===== src/rtl/md_pkg.sv =====
// Shared definitions for the sequential multiply/divide unit.
package md_pkg;

    // Operation select encoding on the op input.
    localparam logic MD_MULT = 1'b0;
    localparam logic MD_DIV  = 1'b1;

    // Controller states.
    typedef enum logic [1:0] {
        IDLE = 2'd0,
        RUN  = 2'd1,
        FIX  = 2'd2
    } md_state_e;

endpackage


===== src/rtl/md_sign_fix.sv =====
// Conditional two's-complement negate. With neg tied to an operand's sign bit
// it yields the magnitude; with neg set to the result sign it restores the sign.
module md_sign_fix #(
    parameter int W = 32
) (
    input  logic [W-1:0] val,
    input  logic         neg,
    output logic [W-1:0] res
);

    // Negate when requested, otherwise pass through unchanged.
    always_comb res = neg ? (~val + W'(1)) : val;

endmodule


===== src/rtl/mult_div_seq.sv =====
// Sequential multiply/divide unit: shift-add multiply and restoring divide,
// one bit per clock, with start/busy/done handshake, abort and div-by-zero flag.
module mult_div_seq
    import md_pkg::*;
#(
    parameter int WIDTH = 32
) (
    input  logic             clk,
    input  logic             reset,
    input  logic             start,
    input  logic             op,
    input  logic             is_signed,
    input  logic             abort,
    input  logic [WIDTH-1:0] a,
    input  logic [WIDTH-1:0] b,
    output logic             busy,
    output logic             done,
    output logic             div_zero,
    output logic [WIDTH-1:0] hi,
    output logic [WIDTH-1:0] lo
);

    localparam int CNT_W = $clog2(WIDTH + 1);

    md_state_e        state;
    logic [CNT_W-1:0] cnt;
    // acc: upper product half / partial remainder; q: lower product half / quotient
    logic [WIDTH-1:0] acc;
    logic [WIDTH-1:0] q;
    // m: multiplicand magnitude (mult) or divisor magnitude (div)
    logic [WIDTH-1:0] m;
    logic             op_r;
    logic             neg_q;   // negate product / quotient at FIX
    logic             neg_r;   // negate remainder at FIX

    logic [WIDTH-1:0]   a_mag, b_mag;
    logic [2*WIDTH-1:0] prod_fix;
    logic [WIDTH-1:0]   quo_fix, rem_fix;

    logic [WIDTH:0]   mul_sum;
    logic [WIDTH:0]   div_shift;
    logic             div_ge;
    logic [WIDTH-1:0] div_diff;

    logic sgn_a, sgn_b;
    assign sgn_a = is_signed & a[WIDTH-1];
    assign sgn_b = is_signed & b[WIDTH-1];

    md_sign_fix #(.W(WIDTH))   u_mag_a   (.val(a),        .neg(sgn_a), .res(a_mag));
    md_sign_fix #(.W(WIDTH))   u_mag_b   (.val(b),        .neg(sgn_b), .res(b_mag));
    md_sign_fix #(.W(2*WIDTH)) u_fix_prd (.val({acc, q}), .neg(neg_q), .res(prod_fix));
    md_sign_fix #(.W(WIDTH))   u_fix_quo (.val(q),        .neg(neg_q), .res(quo_fix));
    md_sign_fix #(.W(WIDTH))   u_fix_rem (.val(acc),      .neg(neg_r), .res(rem_fix));

    // One iteration of shift-add multiply and of restoring divide.
    always_comb begin
        mul_sum   = q[0] ? ({1'b0, acc} + {1'b0, m}) : {1'b0, acc};
        div_shift = {acc, q[WIDTH-1]};
        div_ge    = (div_shift >= {1'b0, m});
        // The true difference is below m whenever it is used, so WIDTH bits suffice.
        div_diff  = div_shift[WIDTH-1:0] - m;
    end

    // Controller, iteration datapath and registered result/handshake outputs.
    always_ff @(posedge clk or negedge reset) begin
        if (!reset) begin
            state    <= IDLE;
            cnt      <= '0;
            acc      <= '0;
            q        <= '0;
            m        <= '0;
            op_r     <= MD_MULT;
            neg_q    <= 1'b0;
            neg_r    <= 1'b0;
            busy     <= 1'b0;
            done     <= 1'b0;
            div_zero <= 1'b0;
            hi       <= '0;
            lo       <= '0;
        end else begin
            done <= 1'b0;
            case (state)
                IDLE: begin
                    if (start && !abort) begin
                        op_r     <= op;
                        cnt      <= CNT_W'(WIDTH);
                        acc      <= '0;
                        busy     <= 1'b1;
                        neg_q    <= sgn_a ^ sgn_b;
                        div_zero <= (op == MD_DIV) && (b == '0);
                        if (op == MD_DIV) begin
                            q     <= a_mag;
                            m     <= b_mag;
                            neg_r <= sgn_a;
                            state <= (b == '0) ? FIX : RUN;
                        end else begin
                            q     <= b_mag;
                            m     <= a_mag;
                            neg_r <= 1'b0;
                            state <= RUN;
                        end
                    end
                end
                RUN: begin
                    if (abort) begin
                        busy  <= 1'b0;
                        state <= IDLE;
                    end else begin
                        if (op_r == MD_DIV) begin
                            acc <= div_ge ? div_diff : div_shift[WIDTH-1:0];
                            q   <= {q[WIDTH-2:0], div_ge};
                        end else begin
                            acc <= mul_sum[WIDTH:1];
                            q   <= {mul_sum[0], q[WIDTH-1:1]};
                        end
                        cnt <= cnt - CNT_W'(1);
                        if (cnt == CNT_W'(1)) state <= FIX;
                    end
                end
                FIX: begin
                    busy  <= 1'b0;
                    state <= IDLE;
                    if (!abort) begin
                        done <= 1'b1;
                        if (!div_zero) begin
                            if (op_r == MD_MULT) begin
                                {hi, lo} <= prod_fix;
                            end else begin
                                lo <= quo_fix;
                                hi <= rem_fix;
                            end
                        end
                    end
                end
                default: begin
                    busy  <= 1'b0;
                    state <= IDLE;
                end
            endcase
        end
    end

endmodule


===== config.mk =====
export PLATFORM = asap7
export DESIGN_NAME = mult_div_seq
export DESIGN_NICKNAME = d
export VERILOG_FILES = /design/src/rtl/md_pkg.sv /design/src/rtl/md_sign_fix.sv /design/src/rtl/mult_div_seq.sv
export SDC_FILE = /design/constraint.sdc
export NUM_CORES = 1
export LEC_CHECK = 0
export BUFFER_PORTS_ARGS = -buffer_cell BUFx4_ASAP7_75t_R
export CAP_MARGIN = 40
export CORE_MARGIN = 1
export CORE_UTILIZATION = 60
export CORNER = WC
export DETAILED_ROUTE_END_ITERATION = 10
export PLACE_DENSITY_LB_ADDON = 0.12
export SYNTH_ARGS = -nofsm -noshare
export SYNTH_HDL_FRONTEND = slang
export SYNTH_SLANG_ARGS = --single-unit

===== constraint.sdc =====
# times in ps, capacitances in fF
create_clock -name clk -period 970 [get_ports clk]
set_input_delay 0 -clock clk [delete_from_list [all_inputs] [get_ports clk]]
set_output_delay 0 -clock clk [all_outputs]
set_load 0.5 [all_outputs]

=== Word-level counts from Yosys, hierarchy flattened ===
Index checks and enable logic that the tools add are counted.
Widths: inputs -> output; s select.

* Register bits after elaboration: 174
* Bits of input ports: 70
* Word-level logic and storage cells: 84

* Multiplexer cells: 34
* Equal/unequal tests: 7
* $lt $le $gt $ge: 1
* $add $sub $neg: 8
* Reductions and logical operators: 11
* Bitwise logic cells: 10

{| class="wikitable"
|+ Operators by type and width
! operator !! number
|-
| $mux 32 || 15
|-
| $add 32x1->32 const B || 4
|-
| $not 32->32 || 4
|-
| $pmux 32 s2 || 2
|-
| $add 64x1->64 const B || 1
|-
| $mux 64 || 1
|-
| $not 64->64 || 1
|-
| $add 32x32->33 || 1
|-
| $ge 33x32->1 || 1
|-
| $mux 33 || 1
|-
| $logic_not 32->1 || 1
|-
| $sub 32x32->32 || 1
|-
| $mux 6 || 2
|-
| $pmux 6 s2 || 1
|-
| $mux 2 || 5
|-
| $eq 6x1->1 const B || 1
|-
| $ne 2x2->1 const B || 3
|-
| $reduce_and 2->1 || 3
|-
| $reduce_and 3->1 || 2
|-
| $sub 6x1->6 const B || 1
|-
| $mux 1 || 5
|-
| $pmux 2 s2 || 1
|-
| $ne 3x3->1 const B || 1
|-
| $and 1x1->1 || 2
|-
| other kinds (9) || 11
|}

=== Depth between registers and ports, before layout ===
Gate-level depths: netlist of run 1.

* Depth in word-level cells: 6
* Gate-level depth with buffers: 14

=== Hierarchy ===
A second synthesis of run 1 with hierarchy kept.

* Cells, all modules: 2573
* Area total of the unflattened synthesis: 320.264 um^2

{| class="wikitable"
|+ Modules (own cells, without submodules)
! module !! times used !! area each (um^2) !! cells an instance !! seq. area each (um^2)
|-
| mult_div_seq || 1 || 239.302 || 1899 || 65.960
|-
| md_sign_fix (u_fix_quo ...) || 4 || 13.195 || 108 || 0.000
|-
| md_sign_fix (u_fix_prd) || 1 || 28.183 || 242 || 0.000
|}

=== Worst setup path before layout of run 1 ===
No wires, ideal clock.

* Path type: register to register
* From: reg q[1]
* To: reg hi[21]
* Stages on the path, launching flop included: 12
* Setup slack: 253.2 ps
* Arrival: 682.1 ps
* Required time: 935.3 ps
* Cells stage by stage: DFFASRHQNx1 -> BUFx2 -> AND5x1 -> AND5x1 -> AND5x1 -> AND5x1 -> AND5x1 -> OA211x2 -> NOR2x1 -> OA21x2 -> XNOR2x2 -> AO21x1

* Word-level cells in the longest chain between the ends: 4

{| class="wikitable"
|+ Ends and longest elaborated chain
! element !! line !! text
|-
| from (decl) || mult_div_seq.sv:29 || <nowiki>logic [WIDTH-1:0] q;</nowiki>
|-
| from (signal assigned) || mult_div_seq.sv:92 || <nowiki>q <= a_mag;</nowiki>
|-
| from (signal assigned) || mult_div_seq.sv:97 || <nowiki>q <= b_mag;</nowiki>
|-
| from (signal assigned) || mult_div_seq.sv:111 || <nowiki>q <= {q[WIDTH-2:0], div_ge};</nowiki>
|-
| $not 64->64 || md_sign_fix.sv:12 || <nowiki>always_comb res = neg ? (~val + W'(1)) : val;</nowiki>
|-
| $add 64x1->64 || md_sign_fix.sv:12 ||
|-
| $mux 64 || md_sign_fix.sv:12 ||
|-
| $mux 32 || mult_div_seq.sv:126 || <nowiki>if (op_r == MD_MULT) begin</nowiki>
|-
| to (signal assigned) || mult_div_seq.sv:127 || <nowiki>{hi, lo} <= prod_fix;</nowiki>
|-
| to (signal assigned) || mult_div_seq.sv:130 || <nowiki>hi <= rem_fix;</nowiki>
|-
| to (decl) || mult_div_seq.sv:19 || <nowiki>output logic [WIDTH-1:0] hi,</nowiki>
|}

No other way between the ends.
A chain may end at the register's enable or synchronous reset.

=== Worst setup path after layout of run 1 ===
* From: reg acc[17]
* To: reg acc[26]

* Word-level cells in the longest chain between the ends: 5
* Elaborated cells between the ends (all ways): 8

{| class="wikitable"
|+ Ends and longest elaborated chain
! element !! line !! text
|-
| from (decl) || mult_div_seq.sv:28 || <nowiki>logic [WIDTH-1:0] acc;</nowiki>
|-
| from (signal assigned) || mult_div_seq.sv:110 || <nowiki>acc <= div_ge ? div_diff : div_shift[WIDTH-1:0];</nowiki>
|-
| from (signal assigned) || mult_div_seq.sv:113 || <nowiki>acc <= mul_sum[WIDTH:1];</nowiki>
|-
| $add 32x32->33 (tied with other cells) || mult_div_seq.sv:57 || <nowiki>mul_sum = q[0] ? ({1'b0, acc} + {1'b0, m}) : {1'b0, acc};</nowiki>
|-
| $mux 33 / $mux 32 (equally long branches) || mult_div_seq.sv:57, mult_div_seq.sv:110 ||
|-
| $mux 32 * || mult_div_seq.sv:109 || <nowiki>if (op_r == MD_DIV) begin</nowiki>
|-
| $mux 32 * || mult_div_seq.sv:105 || <nowiki>if (abort) begin</nowiki>
|-
| $pmux 32 s2 * || mult_div_seq.sv:82 || <nowiki>case (state)</nowiki>
|}

Every way passes the cells marked *; elsewhere a longest branch is shown, timed or not. The select of a mux whose other input is x is not followed.

==> impl_metrics.env, run 1 <==
export IMPL_status="completed"
export IMPL_setup_violations=0
export IMPL_synth_cell_types=46
export IMPL_area_growth_pct=11.9
export IMPL_gp_congestion=0.671
export IMPL_fin_skew_ps=16.6
export IMPL_critPathTopFamily="simple AND/OR/NAND/NOR gates"
export IMPL_clk_latency_ps=125
export IMPL_wl_per_cell_um=2.78
export IMPL_synthTopCellsByCount="AO21x1, AND2x2, XNOR2x2"
export IMPL_path_clk_slew_ps=21
export IMPL_final_min_clock_period_ps=818
export IMPL_synth_seq_area_share=0.242
export IMPL_holdBufCountCts=94
export IMPL_power_leakage_nw=3410
export IMPL_initial_core_util=0.609
export IMPL_yosys_area_top_type="DFFASRHQNx1"
export IMPL_vias_per_cell=8.58
export IMPL_synth_most_common_cell="AO21x1"
export IMPL_vias=22969
export IMPL_min_period_over_period=0.843
export IMPL_crit_chain="INVx1 -> OA211x2 -> OA21x2 -> OR3x1 -> AOI221x1 -> NOR2x1 -> NOR2x1 -> BUFx3 -> AND2x2 -> OA21x2 -> AO221x1"
export IMPL_finalNonFillerCells=2676
export IMPL_grt_setup_unrepaired="no"
export IMPL_die_h_um=23.3
export IMPL_drive_gt1_frac=0.448
export IMPL_drt_iter0_drc=754
export IMPL_die_area_um2=544
export IMPL_holdCritPathClass="in -> async"
export IMPL_grt_ovfl_total=0
export IMPL_clockBufferDepth=2
export IMPL_synth_comb_area_leader="compound AO/OA/AOI/OAI gates"
export IMPL_slew_violations=0
export IMPL_hold_viol_final=0
export IMPL_power_mw=1.65
export IMPL_setup_tns_ps=0
export IMPL_portBuffers=136
export IMPL_cts_sinks=174
export IMPL_cp_data_required_time_ps=1058
export IMPL_cp_end_kind="flop"
export IMPL_syn_area_per_cell_um2=0.124
export IMPL_synthArstFlopShare=1.00
export IMPL_synth_area_um2=273
export IMPL_synth_xor_area_frac=0.154
export IMPL_cts_tree="built"
export IMPL_first_global_vias=19490
export IMPL_dp_hpwl_mm=5.70
export IMPL_seq_area_um2=66.0
export IMPL_fin_nets=2580
export IMPL_multi_input_area_um2=186
export IMPL_r2r_slack_ps=152
export IMPL_drt_wl_total_mm=7.45
export IMPL_fin_hold_ws_ps=0.708
export IMPL_yosys_top_cells_area="DFFASRHQNx1, XNOR2x2, AO21x1"
export IMPL_ant_nets=0
export IMPL_h_tree_depth=4
export IMPL_synth_compound_area_frac=0.273
export IMPL_synth_ff_type="DFFASRHQNx1"
export IMPL_dr_pass1_iters=4
export IMPL_yosys_register_bits=174
export IMPL_dpl_cell_count=2551
export IMPL_syn_instance_count=2200
export IMPL_die_w_um=23.3
export IMPL_cts_inserted_buffers=17
export IMPL_critPathSlowestCell="DFFASRHQNx1"
export IMPL_cts_root_buf="BUFx8"
export IMPL_ir_drop_mv=2.68
export IMPL_fill_cells=2426
export IMPL_grt_pass1_wl_mm=11.0
export IMPL_cp_arrival_ps=906
export IMPL_clock_fmax_mhz=1220
export IMPL_slew_headroom=0.217
export IMPL_synth_fa_ha_area_frac=0.0178
export IMPL_synth_simple_gate_area_frac=0.238
export IMPL_cpPeakStageDelay_ps=154
export IMPL_grt_max_degree=70
export IMPL_post_cts_setup_buffer_count=0
export IMPL_start_kind="flop"
export IMPL_row_count=78
export IMPL_yosys_warnings=1
export IMPL_cp_max_fo=16
export IMPL_ioPinCount=137
export IMPL_antenna_cells=0
export IMPL_coreArea_um2=448
export IMPL_max_cap_violations=0
export IMPL_synth_top_area_frac=0.242
export IMPL_worstMarginPinSlew_ps=251
export IMPL_powerDensity_nw_per_um2=5410
export IMPL_drc=0
export IMPL_track_usage=0.164
export IMPL_path_buf_inv=2
export IMPL_critPathKind="reg -> reg"
[placed cells by master, fill, tap and decap left out, types with 6 or more instances in the layout]
| master | instances |
|---|---|
| BUFx16f | 16 |
| AND3x1 | 90 |
| AO221x1 | 36 |
| AO21x1 | 232 |
| OA211x2 | 74 |
| BUFx2 | 152 |
| AOI211x1 | 17 |
| OAI22x1 | 6 |
| OR3x1 | 80 |
| XNOR2x2 | 197 |
| AOI22x1 | 13 |
| AO32x1 | 28 |
| BUFx4 | 135 |
| XOR2x2 | 60 |
| AND4x1 | 56 |
| OAI21x1 | 45 |
| OR2x2 | 50 |
| AND5x1 | 22 |
| OA21x2 | 138 |
| TIEHIx1 | 174 |
| OR4x1 | 17 |
| OA22x2 | 9 |
| DFFASRHQNx1 | 174 |
| OA31x2 | 6 |
| AO22x1 | 16 |
| INVx1 | 172 |
| AND2x2 | 206 |
| NAND2x1 | 122 |
| NOR2x1 | 56 |
| MAJx2 | 34 |
| NAND3x1 | 6 |
| AOI21x1 | 15 |
[layout make-up]
cell class | count | share of cell area
Multi-Input combinational cell | 1673 | 0.610
Sequential cell | 174 | 0.216
Timing Repair Buffer | 295 | 0.0845
Tie cell | 174 | 0.0249
Inverter | 173 | 0.0249
Clock buffer | 18 | 0.0176
Tap cell | 156 | 0.0149
Clock inverter | 13 | 0.00764
[state kept, by name, indices dropped and copies added (netlist names), 2 cells and up]
name,flops
hi,32
q,32
state,2
acc,32
m,32
cnt,6
lo,32
[per-stage QoR]
stage          cell area [µm²]   util  setup slack, ps
2_1_floorplan              280      -              253
3_3_place_gp               291  0.649              191
3_5_place_dp               291  0.649              180
4_1_cts                    305  0.681              175
5_1_grt                    305  0.681              142
6_report                   305  0.681              152
[cells by family (layout without fill, tap and decap cells)]
kind of cell / after synthesis / in the layout
flip-flops: 174 / 174
XOR/XNOR: 261 / 261
other: 1 / 174
AND/OR/NAND/NOR: 714 / 714
adder cells (fa/ha/maj): 36 / 36
buffers and inverters: 352 / 499
AO/OA/AOI/OAI: 662 / 662
[worst min-delay path, stage by stage]
cell,delay [ps]
BUFx2,19
BUFx2,22
BUFx2,23
BUFx8,33
BUFx8,63
[per-layer routing]
layer,up-vias,wire (µm),share of wire,global-route usage
M7,-,4,0.00054,0.000938
M6,4,9,0.0012,0.000576
M5,14,209,0.028,0.0351
M4,217,1180,0.16,0.0514
M3,2119,3600,0.48,0.328
M2,12497,2450,0.33,0.385
M1,8118,-,-,-
[path summary, 6_finish.rpt]
kind / from / end / depth (start not counted)
worst max-delay path: acc[17] / acc[26] / 11
worst min-delay path: reset / cnt[4] / 5
worst max register to register: acc[17] / acc[26] / 11
worst min register to register: div_zero / div_zero / 1
max in group asynchronous: reset / lo[23] / 5
min in group clk: b[6] / q[6] / 5
[power breakdown]
group / internal, mW / switching (mW) / leakage [nW]
clock: 0.102 / 0.0810 / 144
combinational: 0.615 / 0.519 / 2880
sequential: 0.242 / 0.0897 / 382
No activity file was read; power rests on OpenSTA's default activity.
==> run 2, diff against run 1 <==
- clock period: 970 -> 796 ps (I/O delays scaled with it)
==> impl_metrics.env, run 2 (same netlist as run 1, synthesis figures left out) <==
export IMPL_setup_tns_ps=0
export IMPL_dp_hpwl_mm=5.87
export IMPL_wl_per_cell_um=2.76
export IMPL_track_usage=0.167
export IMPL_holdCritPathClass="in -> reg"
export IMPL_critPathKind="reg -> reg"
export IMPL_final_min_clock_period_ps=747
export IMPL_crit_start="acc[0]"
export IMPL_ir_drop_mv=3.00
export IMPL_cp_end_kind="flop"
export IMPL_initial_core_util=0.609
export IMPL_die_area_um2=544
export IMPL_ant_nets=0
export IMPL_gp_congestion=0.675
export IMPL_grt_ovfl_total=0
export IMPL_worstMarginPinSlew_ps=274
export IMPL_row_count=78
export IMPL_power_leakage_nw=3490
export IMPL_grt_use_m3=0.342
export IMPL_grt_max_degree=82
export IMPL_max_cap_violations=0
export IMPL_fin_nets=2638
export IMPL_drt_wl_total_mm=7.56
export IMPL_cp_data_required_time_ps=878
export IMPL_ioPinCount=137
export IMPL_area_growth_pct=13.7
export IMPL_h_tree_depth=4
export IMPL_r2r_cells=11
export IMPL_clock_fmax_mhz=1340
export IMPL_hold_viol_final=0
export IMPL_portBuffers=136
export IMPL_drc=0
export IMPL_cp_max_fo=25
export IMPL_rr_startpoint="acc[0]"
export IMPL_hold_start="a[5]"
export IMPL_postPlaceCellArea_um2=295
export IMPL_cts_tree="built"
export IMPL_start_kind="flop"
export IMPL_dr_pass1_iters=6
export IMPL_setup_violations=0
export IMPL_drt_iter0_drc=830
export IMPL_die_h_um=23.3
export IMPL_drive_gt1_frac=0.461
export IMPL_cts_root_buf="BUFx8"
export IMPL_first_global_vias=20185
export IMPL_reg2reg_to="acc[11]"
export IMPL_antenna_cells=0
export IMPL_fin_skew_ps=13.9
export IMPL_cts_inserted_buffers=17
export IMPL_slew_violations=0
export IMPL_coreArea_um2=448
export IMPL_layout_common_cells="AO21x1, AND2x2, BUFx2, XNOR2x2"
export IMPL_status="completed"
export IMPL_holdPathStages=5
export IMPL_cts_sinks=174
export IMPL_globalRoutem4Util=0.0522
export IMPL_fill_cells=2433
export IMPL_vias=22925
export IMPL_powerDensity_nw_per_um2=6570
export IMPL_die_w_um=23.3
export IMPL_grt_setup_unrepaired="no"
export IMPL_r2r_slack_ps=49
export IMPL_min_period_over_period=0.938
export IMPL_clk_latency_ps=124
export IMPL_use_m2=0.379
export IMPL_busiest_layer="M2"
export IMPL_vias_per_cell=8.38
export IMPL_clockBufferDepth=2
export IMPL_slew_headroom=0.143
export IMPL_stdcell_area_um2=310
export IMPL_cp_arrival_ps=829
export IMPL_path_clk_slew_ps=23
export IMPL_grt_pass1_wl_mm=11.2
export IMPL_min_to="q[5]"
export IMPL_layout_cells_most_common="AO21x1"
-- run 2: critical path, stage by stage (launching register included) --
cell and delay (ps):
DFFASRHQNx1 131, BUFx2 63, XNOR2x2 48, AND5x1 64
AND4x1 53, AOI211x1 26, OAI21x1 38, OR2x2 117
BUFx2 70, AND2x2 32, OR3x1 23, AO32x1 37
-- run 2: through the flow --
stage,utilization,instances,hold WS (ps),setup slack (ps),power (mW)
3_5_place_dp,0.658,2605,31.3,44.1,1.78
4_1_cts,0.692,2734,0.0387,69.4,2.02
5_1_grt,0.692,2735,1.45,41.3,2.10
6_report,0.692,2735,6.40,49.1,2.04
2_1_floorplan,-,2373,-28.2,79.2,1.54
3_3_place_gp,0.658,2605,31.1,46.4,1.77
-- run 2: worst max-delay path by stage --
stage              end  slack [ps]  cells past startpoint
4_1_cts        acc[28]          69                     12
2_1_floorplan   hi[21]          79                     11
3_5_place_dp     q[26]          44                     11
5_1_grt        acc[11]          41                     12
6_report       acc[11]          49                     11
3_3_place_gp     q[26]          46                     11
-- run 2: per-layer routing --
| metal | routed length, µm | vias up |
|---|---|---|
| M7 | 10 | - |
| M6 | 26 | 5 |
| M5 | 240 | 17 |
| M4 | 1210 | 240 |
| M3 | 3710 | 2037 |
| M2 | 2370 | 12393 |
| M1 | - | 8233 |
-- run 2: layout make-up --
class                      instances  area (µm²)  area share
multi-input combinational       1673         186       0.600
sequential                       174        66.0       0.213
timing repair buffer             353        30.3      0.0976
tie                              174        7.61      0.0245
inverter                         173        7.60      0.0245
clock buffer                      18        5.38      0.0173
tap                              156        4.55      0.0147
clock inverter                    14        2.65     0.00856
-- run 2: where the power goes --
part / switching (mW) / internal (mW) / leakage (nW) / total (mW)
clock: 0.102 / 0.125 / 149 / 0.227
combinational: 0.675 / 0.767 / 2960 / 1.45
sequential: 0.0708 / 0.295 / 382 / 0.367
-- run 2: timing repair --
action                                 CTS  global route
setup buffers                            0             0
hold buffers                            97             1
endpoints found under the hold margin  105             1
==> run 3, diff against run 2 <==
- ABC_AREA: default -> 1
- CORE_MARGIN: 1 -> 2
==> impl_metrics.env, run 3 <==
export IMPL_worstMarginPinSlew_ps=274
export IMPL_yosys_area_top_type="DFFASRHQNx1"
export IMPL_drive_gt1_frac=0.298
export IMPL_layout_cells_most_common="INVx1"
export IMPL_vias_per_cell=7.87
export IMPL_stdcell_area_um2=328
export IMPL_yosys_top_cells_area="DFFASRHQNx1, AOI21x1, AO21x1"
export IMPL_coreArea_um2=474
export IMPL_postPlaceCellArea_um2=310
export IMPL_dp_hpwl_mm=6.38
export IMPL_synth_seq_area_share=0.227
export IMPL_hold_viol_final=0
export IMPL_fin_ws_ps=123
export IMPL_synthArstFlopShare=1.00
export IMPL_drc=0
export IMPL_power_mw=2.28
export IMPL_yosys_register_bits=174
export IMPL_critPathKind="reg -> reg"
export IMPL_syn_instance_count=2515
export IMPL_powerDensity_nw_per_um2=6960
export IMPL_dp_slack_ps=148
export IMPL_cts_tree="built"
export IMPL_cts_root_buf="BUFx8"
export IMPL_setup_tns_ps=0
export IMPL_clk_latency_ps=122
export IMPL_holdCritPathClass="in -> reg"
export IMPL_path_clk_slew_ps=23
export IMPL_status="completed"
export IMPL_power_leakage_nw=3400
export IMPL_drt_iter0_drc=532
export IMPL_synth_area_um2=291
export IMPL_slew_headroom=0.143
export IMPL_fin_nets=2961
export IMPL_grt_max_degree=78
export IMPL_final_core_util=0.692
export IMPL_gp_congestion=0.646
export IMPL_initial_core_util=0.615
export IMPL_drt_wl_total_mm=8.10
export IMPL_portBuffers=136
export IMPL_cp_end_kind="flop"
export IMPL_row_count=80
export IMPL_clock_fmax_mhz=1490
export IMPL_yosys_warnings=1
export IMPL_antenna_cells=0
export IMPL_ioPinCount=137
export IMPL_finalNonFillerCells=3062
export IMPL_cp_data_required_time_ps=873
export IMPL_grt_setup_unrepaired="no"
export IMPL_cp_max_fo=40
export IMPL_die_h_um=26.0
export IMPL_fill_cells=2558
export IMPL_synth_cell_types=45
export IMPL_synthTopCellsByCount="INVx1, AO21x1, NOR2x1"
export IMPL_ir_drop_mv=3.87
export IMPL_clockBufferDepth=2
export IMPL_synth_ff_type="DFFASRHQNx1"
export IMPL_min_period_over_period=0.846
export IMPL_cts_sinks=174
export IMPL_fin_skew_ps=10.8
export IMPL_vias=24090
export IMPL_area_growth_pct=12.6
export IMPL_dr_pass1_iters=4
export IMPL_synth_top_area_frac=0.227
export IMPL_start_kind="flop"
export IMPL_dpl_cell_count=2894
export IMPL_grt_pass1_wl_mm=12.1
export IMPL_slew_violations=0
export IMPL_cp_arrival_ps=750
export IMPL_synth_most_common_cell="INVx1"
export IMPL_max_cap_violations=0
export IMPL_cts_inserted_buffers=17
export IMPL_track_usage=0.142
export IMPL_layout_common_cells="INVx1, AO21x1, NOR2x1, AOI21x1, NAND2x1"
export IMPL_grt_ovfl_total=0
export IMPL_setup_violations=0
export IMPL_die_area_um2=678
export IMPL_syn_area_per_cell_um2=0.116
export IMPL_ant_nets=0
export IMPL_fin_hold_ws_ps=6.61
export IMPL_first_global_vias=21326
export IMPL_h_tree_depth=4
export IMPL_final_min_clock_period_ps=673
export IMPL_die_w_um=26.0
export IMPL_wl_per_cell_um=2.64
==> run 3: final timing paths <==
check	startpoint	endpoint	slack (ps)	cells after the start
setup / recovery	acc[6]	acc[30]	123	13
hold / removal	a[4]	m[4]	7	4
setup reg to reg	acc[6]	acc[30]	123	13
hold reg to reg	lo[18]	lo[18]	85	1
max in group asynchronous	reset	hi[21]	693	5
min in group asynchronous	reset	m[21]	8	5
==> run 3: critical path, stage by stage, from the launching register on <==
cell and delay, ps:
DFFASRHQNx1 146, XNOR2x2 86, INVx1 26, NOR2x1 23, INVx1 27, NOR2x1 26
NAND2x1 33, AOI21x1 27, OAI21x1 32, NAND2x2 26, BUFx6f 59, NAND3x1 56
AOI21x1 25, OAI21x1 20
==> run 3: repair_timing <==
item / 4_1_cts / 5_1_grt
endpoints found under the setup margin: 0 / 0
setup buffers: 0 / 0
hold buffers: 136 / 0
hold endpoints to repair: 124 / 0
==> run 3: layout make-up <==
cell class	count	area (µm²)	share of cell area
flip-flops and latches	174	66.0	0.201
clock inverters	14	2.42	0.00738
tie cells	174	7.61	0.0232
well taps	160	4.67	0.0142
clock buffers	18	5.51	0.0168
inverters	335	14.9	0.0455
repair buffers	322	28.0	0.0854
multi-input cells	1865	199	0.606
==> run 3: power by group <==
part / internal, mW / switching (mW) / leakage (nW)
Clock: 0.128 / 0.102 / 152
Sequential: 0.306 / 0.117 / 421
Combinational: 0.743 / 0.882 / 2820
==> run 3: kinds of logic after synthesis <==
kind of cell | after synthesis | share of synthesized area
simple gates | 830 | 0.265
compound gates | 822 | 0.302
buf+inv | 475 | 0.0906
xor+xnor | 194 | 0.107
flops | 174 | 0.227
fa+ha+maj | 19 | 0.00906
other cells | 1 | 0.000150
==> run 3: per-layer routing <==
layer | GRT usage | share of wire | routed length [µm] | up-vias
M1 | - | - | - | 8793
M2 | 0.314 | 0.33 | 2650 | 13030
M3 | 0.292 | 0.49 | 3990 | 2067
M4 | 0.0465 | 0.14 | 1150 | 198
M5 | 0.0383 | 0.038 | 305 | 2
M6 | 0 | 0 | 0 | 0
M7 | 0 | 0 | 0 | -
